**src/rtl/wireframe_ctrl_if.sv**
```systemverilog
// Shared coordinate type and the controller's request/strobe bundle.
// The rasterizer/datapath side takes the master modport, the controller the slave modport.
package wireframe_pkg;
    localparam int COORD_W = 12;

    typedef struct packed {
        logic [COORD_W-1:0] x;
        logic [COORD_W-1:0] y;
    } point2d_t;
endpackage

interface wireframe_if #(
    parameter int OOB_W = 16
);
    logic                     clear_start;
    logic                     frame_end;
    logic                     pix_valid;
    wireframe_pkg::point2d_t  pix_point;
    logic                     pix_ready;
    logic                     plot;
    wireframe_pkg::point2d_t  plot_point;
    logic                     clear;
    wireframe_pkg::point2d_t  clear_point;
    logic                     busy;
    logic                     clear_done;
    logic                     frame_done;
    logic [OOB_W-1:0]         oob_count;

    modport master (
        output clear_start, frame_end, pix_valid, pix_point,
        input  pix_ready, plot, plot_point, clear, clear_point,
        input  busy, clear_done, frame_done, oob_count
    );

    modport slave (
        input  clear_start, frame_end, pix_valid, pix_point,
        output pix_ready, plot, plot_point, clear, clear_point,
        output busy, clear_done, frame_done, oob_count
    );
endinterface

```
**src/rtl/wireframe_ctrl.sv**
```systemverilog
// Frame buffer write-port sequencer: full-frame clear sweep, then pixel admission
// until frame end, with out-of-range pixels dropped and counted.
`ifndef WIDTH
`define WIDTH 640
`endif
`ifndef HEIGHT
`define HEIGHT 480
`endif

module wireframe_ctrl
    import wireframe_pkg::*;
#(
    parameter int WIDTH  = `WIDTH,
    parameter int HEIGHT = `HEIGHT,
    parameter int OOB_W  = 16
) (
    input  logic         clk,
    input  logic         n_rst,
    wireframe_if.slave   bus
);

    localparam int CX_W = (WIDTH  > 1) ? $clog2(WIDTH)  : 1;
    localparam int CY_W = (HEIGHT > 1) ? $clog2(HEIGHT) : 1;
    localparam logic [CX_W-1:0]    CX_LAST = CX_W'(WIDTH - 1);
    localparam logic [CY_W-1:0]    CY_LAST = CY_W'(HEIGHT - 1);
    localparam logic [COORD_W-1:0] X_LIM   = COORD_W'(WIDTH);
    localparam logic [COORD_W-1:0] Y_LIM   = COORD_W'(HEIGHT);

    typedef enum logic [1:0] {
        S_IDLE,
        S_CLEAR,
        S_DRAW
    } state_t;

    state_t             r_state;
    state_t             w_state_next;
    logic [CX_W-1:0]    r_cx;
    logic [CY_W-1:0]    r_cy;
    logic               r_plot;
    point2d_t           r_plot_point;
    logic               r_clear_done;
    logic               r_frame_done;
    logic [OOB_W-1:0]   r_oob;

    logic               w_sweep_last;
    logic               w_in_range;
    logic               w_accept;
    logic               w_restart;

    always_comb begin
        w_state_next = r_state;
        w_accept     = 1'b0;
        w_restart    = 1'b0;
        w_sweep_last = (r_cx == CX_LAST) && (r_cy == CY_LAST);
        w_in_range   = (bus.pix_point.x < X_LIM) && (bus.pix_point.y < Y_LIM);
        case (r_state)
            S_IDLE: begin
                if (bus.clear_start) begin
                    w_state_next = S_CLEAR;
                    w_restart    = 1'b1;
                end
            end
            S_CLEAR: begin
                if (w_sweep_last) begin
                    w_state_next = S_DRAW;
                end
            end
            S_DRAW: begin
                // clear_start wins over frame_end and blocks the handshake
                if (bus.clear_start) begin
                    w_state_next = S_CLEAR;
                    w_restart    = 1'b1;
                end else begin
                    w_accept = bus.pix_valid;
                    if (bus.frame_end) begin
                        w_state_next = S_IDLE;
                    end
                end
            end
            default: begin
                w_state_next = S_IDLE;
            end
        endcase
    end

    always_ff @(posedge clk or negedge n_rst) begin
        if (!n_rst) begin
            r_state      <= S_IDLE;
            r_clear_done <= 1'b0;
            r_frame_done <= 1'b0;
            r_plot       <= 1'b0;
            r_plot_point <= '0;
        end else begin
            r_state      <= w_state_next;
            r_clear_done <= (r_state == S_CLEAR) && w_sweep_last;
            r_frame_done <= (r_state == S_DRAW) && bus.frame_end && !bus.clear_start;
            r_plot       <= w_accept && w_in_range;
            if (w_accept && w_in_range) begin
                r_plot_point <= bus.pix_point;
            end
        end
    end

    // Sweep counters double as clear_point, so they hold the last point after the sweep.
    always_ff @(posedge clk or negedge n_rst) begin
        if (!n_rst) begin
            r_cx <= '0;
            r_cy <= '0;
        end else if (w_restart) begin
            r_cx <= '0;
            r_cy <= '0;
        end else if ((r_state == S_CLEAR) && !w_sweep_last) begin
            if (r_cx == CX_LAST) begin
                r_cx <= '0;
                r_cy <= r_cy + 1'b1;
            end else begin
                r_cx <= r_cx + 1'b1;
            end
        end
    end

    always_ff @(posedge clk or negedge n_rst) begin
        if (!n_rst) begin
            r_oob <= '0;
        end else if (w_restart) begin
            r_oob <= '0;
        end else if (w_accept && !w_in_range && !(&r_oob)) begin
            r_oob <= r_oob + 1'b1;
        end
    end

    assign bus.pix_ready     = (r_state == S_DRAW) && !bus.clear_start;
    assign bus.plot          = r_plot;
    assign bus.plot_point    = r_plot_point;
    assign bus.clear         = (r_state == S_CLEAR);
    assign bus.clear_point.x = COORD_W'(r_cx);
    assign bus.clear_point.y = COORD_W'(r_cy);
    assign bus.busy          = (r_state != S_IDLE);
    assign bus.clear_done    = r_clear_done;
    assign bus.frame_done    = r_frame_done;
    assign bus.oob_count     = r_oob;

endmodule

```
**src/flat_wrapper.sv**
```systemverilog
// flat-port wrapper written by rule: the top's interface ports become plain ports
module wireframe_ctrl_flat import wireframe_pkg::*;
#(
    parameter int WIDTH  = `WIDTH,
    parameter int HEIGHT = `HEIGHT,
    parameter int OOB_W  = 16
)
  (clk, n_rst, bus_clear_start, bus_frame_end, bus_pix_valid, bus_pix_point, bus_pix_ready, bus_plot, bus_plot_point, bus_clear, bus_clear_point, bus_busy, bus_clear_done, bus_frame_done, bus_oob_count);
  wireframe_if #(.OOB_W(OOB_W)) bus_i ();
  input  logic clk;
  input  logic n_rst;
  input wire logic [$bits(bus_i.clear_start)-1:0] bus_clear_start;
  input wire logic [$bits(bus_i.frame_end)-1:0] bus_frame_end;
  input wire logic [$bits(bus_i.pix_valid)-1:0] bus_pix_valid;
  input wire logic [$bits(bus_i.pix_point)-1:0] bus_pix_point;
  output wire logic [$bits(bus_i.pix_ready)-1:0] bus_pix_ready;
  output wire logic [$bits(bus_i.plot)-1:0] bus_plot;
  output wire logic [$bits(bus_i.plot_point)-1:0] bus_plot_point;
  output wire logic [$bits(bus_i.clear)-1:0] bus_clear;
  output wire logic [$bits(bus_i.clear_point)-1:0] bus_clear_point;
  output wire logic [$bits(bus_i.busy)-1:0] bus_busy;
  output wire logic [$bits(bus_i.clear_done)-1:0] bus_clear_done;
  output wire logic [$bits(bus_i.frame_done)-1:0] bus_frame_done;
  output wire logic [$bits(bus_i.oob_count)-1:0] bus_oob_count;
  assign bus_i.clear_start = bus_clear_start;
  assign bus_i.frame_end = bus_frame_end;
  assign bus_i.pix_valid = bus_pix_valid;
  assign bus_i.pix_point = bus_pix_point;
  assign bus_pix_ready = bus_i.pix_ready;
  assign bus_plot = bus_i.plot;
  assign bus_plot_point = bus_i.plot_point;
  assign bus_clear = bus_i.clear;
  assign bus_clear_point = bus_i.clear_point;
  assign bus_busy = bus_i.busy;
  assign bus_clear_done = bus_i.clear_done;
  assign bus_frame_done = bus_i.frame_done;
  assign bus_oob_count = bus_i.oob_count;
  wireframe_ctrl #(.WIDTH(WIDTH), .HEIGHT(HEIGHT), .OOB_W(OOB_W)) u_core (.clk(clk), .n_rst(n_rst), .bus(bus_i));
endmodule
```
**config.mk**
```make
export PLATFORM = asap7
export DESIGN_NAME = wireframe_ctrl_flat
export DESIGN_NICKNAME = d
export VERILOG_FILES = /design/src/rtl/wireframe_ctrl_if.sv /design/src/rtl/wireframe_ctrl.sv /design/src/flat_wrapper.sv
export SDC_FILE = /design/constraint.sdc
export NUM_CORES = 1
export LEC_CHECK = 0
export BUFFER_PORTS_ARGS = -buffer_cell BUFx2_ASAP7_75t_R
export CELL_PAD_IN_SITES_DETAIL_PLACEMENT = 1
export CELL_PAD_IN_SITES_GLOBAL_PLACEMENT = 2
export CORE_MARGIN = 1.2
export CORE_UTILIZATION = 37
export CORNER = WC
export DETAILED_ROUTE_END_ITERATION = 8
export PLACE_DENSITY_LB_ADDON = 0.1
export SYNTH_ARGS = -nofsm -noshare
export SYNTH_HDL_FRONTEND = slang
export SYNTH_SLANG_ARGS = --single-unit
```
**constraint.sdc**
```tcl
# times in ps, capacitances in fF
create_clock -name clk -period 1460 [get_ports clk]
set_clock_uncertainty 15 [all_clocks]
set_input_delay 0 -clock clk [delete_from_list [all_inputs] [get_ports clk]]
set_output_delay 0 -clock clk [all_outputs]
set_load 5 [all_outputs]
```
==> flow_summary_export.csv, run 1 <==
group,metric,value,unit
status,outcome,"finished clean",
synthesis,ys_seq_area_share,49.2,%
clock_tree,cts_tree,"done",
layout,layoutNonFillerInstCount,671,
layout,layout-drive-gt1-share,40.2,%
floorplanning,start_util,37.8,%
synthesis,avgSynthCellArea,0.136,µm²
clock_tree,cts-root-buf,"BUFx4",
synthesis,ys_top_cells_by_area,"DFFASRHQNx1 (49%), AO21x1 (6.9%), INVx1 (6.7%)",
setup_path,path_cells,"INVx1 > OR4x1 > OR2x2 > INVx1 > AND2x2 > BUFx2 > AO21x1",
grt,grt_overflow,0,
grt,grt_max_degree,37,
layout,final_area,66.5,µm²
floorplanning,io_pins,99,
layout,area_growth_syn_to_layout,34.7,%
synthesis,synth_largest_area_cell,"DFFASRHQNx1",
placement,io_buffer_count,93,
drt,initialDrtViolationCount,70,
timing,rsz0062_at_grt,"no",
pwr,vdd_drop_max,608,µV
setup_path,cp_top_family,"simple AND/OR/NAND/NOR gates",
pwr,p_leak,766,nW
synthesis,synth_warnings,1,
synthesis,synth_top_area_share,49.2,%
drt,highest_layer,"M5",
setup_path,cp.buffers_inverters,3,
floorplanning,die_h,13.9,µm
pwr,total_power,0.0903,mW
synthesis,synth-adder-area-share,0,%
timing,period_minus_slack,593,ps
clock_tree,path_clk_slew,32,ps
synthesis,synth-seq-cells,64,
timing,setup_tns,0,ps
drt,wl_m2,481,µm
layout,seq_area,24.3,µm²
synthesis,yosys.area_share.simple,24.1,%
setup_path,cp.required,1507,ps
clock_tree,clock_latency,91,ps
timing,hold_slack,3.22,ps
clock_tree,htreeDepth,3,
placement,dp.final_hpwl,814,µm
drt,wl_m4,96,µm
timing,timing.final.hold_violations,0,
setup_path,end_kind,"flip-flop",
clock_tree,cts_setup_buffers,0,
setup_path,critPathArrivalTime,640,ps
timing,setup_viol,0,
timing,period_share,40.6,%
grt,grt_pass1_wl,1940,µm
setup_path,slowest_stage,"INVx1",
clock_tree,cts_made_buffers,9,
setup_path,critPathKind,"reg -> reg",
setup_path,start_kind,"flip-flop",
drt,via_per_inst,5.97,
clock_tree,numClockSinks,64,
min_path,hold_class,"in -> reg",
drt,dr.pass1.iters,4,
timing,tightestPinTransition,253,ps
floorplanning,die_w,13.9,µm
clock_tree,clk_path_buf_depth,2,
drt,ant_nets,0,
pwr,powerDensity,1360,nW/µm²
synthesis,synth_compound_area_share,15.6,%
synthesis,syn_inst,364,
drt,drc_errors,0,
timing,fmax,1690,MHz
floorplanning,dieArea,194,µm²
synthesis,synth_comb_area_leader,"simple AND/OR/NAND/NOR gates",
placement,dp_slack,893,ps
setup_path,slowest_delay,125,ps
layout,fin_util,51.0,%
flow_run,drv_cap,0,
setup_path,r2r_slack,867,ps
drt,wl_m3,581,µm
setup_path,cp_max_fo,24,
placement,dp.cells,587,
drt,wl,1210,µm
layout,insertedDiodeCount,0,
synthesis,yosysUniqueCellTypes,31,
layout,multi_input_area,19.6,µm²
placement,dpl_cell_area,59.6,µm²
setup_path,crit_top_cell,"INVx1",
clock_tree,cts.repair.resized,0,
floorplanning,core_area,130,µm²
grt,track_usage,7.83,%
drt,route.vias.total,4009,
timing,setup_slack,867,ps
synthesis,syn-cell-area,49.3,µm²
clock_tree,hold_buffers,68,
timing,relSlewSlack,20.9,%
drt,wl_per_cell,1.80,µm
synthesis,synth_xor_area_share,0,%
layout,nNetsFinal,611,
placement,routabilityCongestion,0.531,
floorplanning,num_rows,42,
grt,grt_pass1_vias,3955,
timing,slew_violations,0,
layout,fillCellCount,981,
-- worst register-to-register path, stage delays in order (launching register included) --
cell	delay, ps
DFFASRHQNx1	122
INVx1	36
OR4x1	65
OR2x2	82
INVx1	127
AND2x2	66
BUFx2	28
AO21x1	23
-- cell usage in the layout (no fill, tap or decap), drive strengths merged --
master	n
NOR2	10
AND4	7
OA31	1
AO21	39
NOR3	5
DFFASRHQN	64
OA211	4
AOI211	5
AND5	1
OAI21	2
NAND3	1
OR4	7
AO221	6
TIELO	5
AND3	24
AND2	34
TIEHI	64
NAND2	12
AOI21	7
OR2	9
OR3	14
OA21	8
OR5	3
INV	80
BUF	175
-- cells by family after synthesis --
| group | after synthesis |
|---|---|
| AO/OA/AOI/OAI | 72 |
| AND/OR/NAND/NOR | 127 |
| buffers and inverters | 99 |
| flip-flops | 64 |
| other | 2 |
-- path summary, 6_finish.rpt --
path                            cells after the start         startpoint                   endpoint
worst max-delay path                                7  u_core.r_state[0]   u_core.bus.plot_point[3]
min in group asynchronous                           5              n_rst  u_core.bus.plot_point[15]
max in group asynchronous                           5              n_rst             u_core.r_cy[7]
worst min register to register                      1     u_core.r_cx[4]             u_core.r_cx[4]
worst min-delay path                                4    bus_clear_start             u_core.r_cx[3]
worst max register to register                      7  u_core.r_state[0]   u_core.bus.plot_point[3]
-- routing by layer --
layer	global-route usage (%)	up-vias
M1	-	1539
M2	17.0	2213
M3	15.6	201
M4	2.50	56
M5	3.27	0
M6	0	0
M7	0	-
-- where the power goes --
group	switching (mW)	leakage, nW	internal (mW)	total [mW]
Sequential	0.00317	121	0.0287	0.0320
Clock	0.0148	33.8	0.0175	0.0323
Combinational	0.0151	611	0.0103	0.0260
Total	0.0331	766	0.0565	0.0903
-- final cells by class --
cell class / count / share of cell area (%)
Clock inverter: 3 / 0.373
Tap cell: 84 / 3.69
Sequential cell: 64 / 36.5
Clock buffer: 13 / 2.52
Tie cell: 69 / 4.54
Inverter: 77 / 5.09
Multi-Input combinational cell: 199 / 29.5
Timing Repair Buffer: 162 / 17.8
-- synth_stat cells, drive strengths merged --
master     number
INV            77
OR3            14
AOI21           7
NOR2           10
AO221           6
AO21           39
BUF            22
AND4            7
OA211           4
DFFASRHQN      64
AND5            1
OR2             9
NAND3           1
OR5             3
OR4             7
NAND2          12
AND3           24
OA21            8
TIEHI           1
AND2           34
NOR3            5
TIELO           1
OA31            1
AOI211          5
OAI21           2
-- state kept, by name, indices dropped and copies added, names as in the netlist --
| register | flops |
|---|---|
| u_core.bus.clear_done | 1 |
| u_core.r_cy | 9 |
| u_core.bus.frame_done | 1 |
| u_core.bus.plot_point | 24 |
| u_core.r_cx | 10 |
| u_core.bus.plot | 1 |
| u_core.r_state | 2 |
| u_core.bus.oob_count | 16 |
Power figures use the tool's default switching activity.
==> run 2: changes to the inputs <==
ABC_AREA = 1   (was unset)
CORE_UTILIZATION = 36   (was 37)
clock period = 550 ps   (was 1460 ps; I/O delays follow)
==> flow_summary_export.csv, run 2 <==
group,metric,value,unit
setup_path,critPathArrivalTime,510,ps
drt,drc_errors,0,
clock_tree,htreeDepth,3,
placement,dp.cells,652,
timing,setup_slack,81.0,ps
synthesis,synth_top_area_share,43.1,%
timing,slew_violations,0,
drt,wl_m2,509,µm
clock_tree,cts-root-buf,"BUFx4",
timing,period_share,85.3,%
synthesis,avgSynthCellArea,0.136,µm²
status,outcome,"finished clean",
synthesis,synth_most_common_cell,"INVx1",
floorplanning,start_util,37.3,%
layout,final_common_cell,"BUFx2",
layout,nNetsFinal,676,
setup_path,start_kind,"flip-flop",
synthesis,synth_warnings,1,
setup_path,cp_max_fo,15,
synthesis,ys_top_cells_by_area,"DFFASRHQNx1 (43%), OAI21x1 (7.7%), NAND2x1 (7.6%)",
drt,via_per_inst,5.78,
floorplanning,core_area,151,µm²
floorplanning,num_rows,45,
synthesis,async_reset_ff_share,100,%
layout,area_growth_syn_to_layout,32.0,%
timing,tightestPinTransition,125,ps
clock_tree,clk_path_buf_depth,2,
grt,grt_pass1_vias,4326,
drt,wl_m4,76,µm
layout,largest_reg_flops,24,
clock_tree,clock_latency,92,ps
min_path,hold_class,"in -> async",
synthesis,synth_top_flop_cell,"DFFASRHQNx1",
synthesis,syn-cell-area,56.3,µm²
timing,timing.final.hold_violations,0,
drt,wl_m3,655,µm
timing,setup_tns,0,ps
clock_tree,numClockSinks,64,
timing,fmax,2130,MHz
synthesis,yosysUniqueCellTypes,33,
drt,wl,1300,µm
layout,final_cell_mix,"BUFx2 (169), INVx1 (72), DFFASRHQNx1 (64), TIEHIx1 (64), NAND2x1 (49)",
drt,dr.pass1.iters,4,
timing,hold_slack,5.66,ps
grt,grt_max_degree,49,
setup_path,cp.required,591,ps
clock_tree,cts_tree,"done",
drt,ant_nets,0,
setup_path,r2r_slack,81,ps
setup_path,rr_endpoint,"u_core.r_cy[5]",
placement,io_buffer_count,93,
synthesis,syn_inst,415,
timing,rsz0062_at_grt,"no",
clock_tree,cts_setup_buffers,0,
flow_run,drv_cap,0,
placement,routabilityCongestion,0.520,
setup_path,rr_worst_depth,7,
clock_tree,path_clk_slew,34,ps
synthesis,synth-seq-cells,64,
floorplanning,die_h,14.9,µm
grt,grt_pass1_wl,2160,µm
layout,insertedDiodeCount,0,
grt,grt_overflow,0,
setup_path,reg2reg_from,"u_core.r_cy[0]",
pwr,vdd_drop_max,1080,µV
grt,track_usage,7.46,%
layout,fin_util,49.3,%
drt,wl_per_cell,1.75,µm
floorplanning,die_w,14.9,µm
floorplanning,io_pins,99,
pwr,powerDensity,4000,nW/µm²
synthesis,synth_largest_area_cell,"DFFASRHQNx1",
placement,dp_slack,83.4,ps
setup_path,end_kind,"flip-flop",
timing,relSlewSlack,61.0,%
timing,setup_viol,0,
clock_tree,cts_made_buffers,9,
drt,initialDrtViolationCount,79,
drt,route.vias.total,4288,
layout,layoutNonFillerInstCount,742,
floorplanning,dieArea,222,µm²
timing,period_minus_slack,469,ps
setup_path,critPathKind,"reg -> reg",
synthesis,synth_top_cells_by_count,"INVx1 (72), DFFASRHQNx1 (64), NAND2x1 (49)",
pwr,p_leak,854,nW
synthesis,ys_seq_area_share,43.1,%
placement,dp.final_hpwl,935,µm
layout,layout-drive-gt1-share,35.9,%
[run 2: cell count changes after synthesis, moves of 11 or more]
cell	delta
OR3x1	-11
OAI21x1	+35
XOR2x2	+11
AND2x2	-29
NAND2x1	+37
NOR2x1	+35
[run 2: cells by family (layout without fill, tap and decap cells)]
kind of cell / after synthesis / in the layout / synth area share, %
XOR/XNOR: 11 / 11 / 3.13
AO/OA/AOI/OAI: 86 / 86 / 16.2
flip-flops: 64 / 64 / 43.1
other: 2 / 69 / 0.155
AND/OR/NAND/NOR: 154 / 154 / 27.5
buffers and inverters: 98 / 268 / 9.94
[run 2: timing repair]
action / 4_1_cts / 5_1_grt
endpoints found under the setup margin: 0 / 0
hold buffers: 74 / 0
endpoints found under the hold margin: 81 / 0
[run 2: worst max path at each step]
stage / from / slack, ps / end
6_report: u_core.r_cy[0] / 81 / u_core.r_cy[5]
5_1_grt: u_core.r_cy[0] / 52 / u_core.r_cy[5]
4_1_cts: u_core.r_cy[0] / 77 / u_core.r_cy[5]
3_5_place_dp: u_core.r_cy[0] / 83 / u_core.r_cy[0]
3_3_place_gp: u_core.r_cy[0] / 89 / u_core.r_cy[2]
2_1_floorplan: u_core.bus.oob_count[4] / 113 / u_core.bus.oob_count[12]
[run 2: layer usage]
metal,track usage [%],vias to the layer above,share of wire [%]
M7,0,-,0
M6,0,0,0
M5,2.69,0,4.5
M4,2.41,65,5.8
M3,15.4,178,50
M2,15.8,2370,39
M1,-,1675,-
[run 2: final cells by class]
| cell class | instances | area [µm²] |
|---|---|---|
| well taps | 90 | 2.62 |
| clock buffers | 12 | 1.37 |
| tie cells | 69 | 3.02 |
| inverters | 79 | 3.62 |
| flip-flops and latches | 64 | 24.3 |
| multi-input cells | 251 | 26.4 |
| fillers | 1109 | 76.5 |
| clock inverters | 4 | 0.321 |
| repair buffers | 173 | 12.8 |
[run 2: worst max-delay path, cell delays in order (launching register included)]
cell and delay (ps):
DFFASRHQNx1 121, NOR2x2 49, NAND2x1 45, NOR2x1 38, NAND2x1 30, AO31x2 84, NAND2x1 32, OAI21x1 16
[run 2: stage by stage]
step | power (mW) | cell area (µm²)
6_report | 0.298 | 74.4
5_1_grt | 0.313 | 74.4
4_1_cts | 0.302 | 74.4
3_5_place_dp | 0.218 | 67.2
3_3_place_gp | 0.217 | 67.2
2_1_floorplan | 0.194 | 59.3
[run 2: report_power, final]
group / switching [mW] / internal [mW] / leakage (nW)
Clock: 0.0407 / 0.0377 / 28.3
Sequential: 0.0172 / 0.0883 / 129
Combinational: 0.0696 / 0.0433 / 696
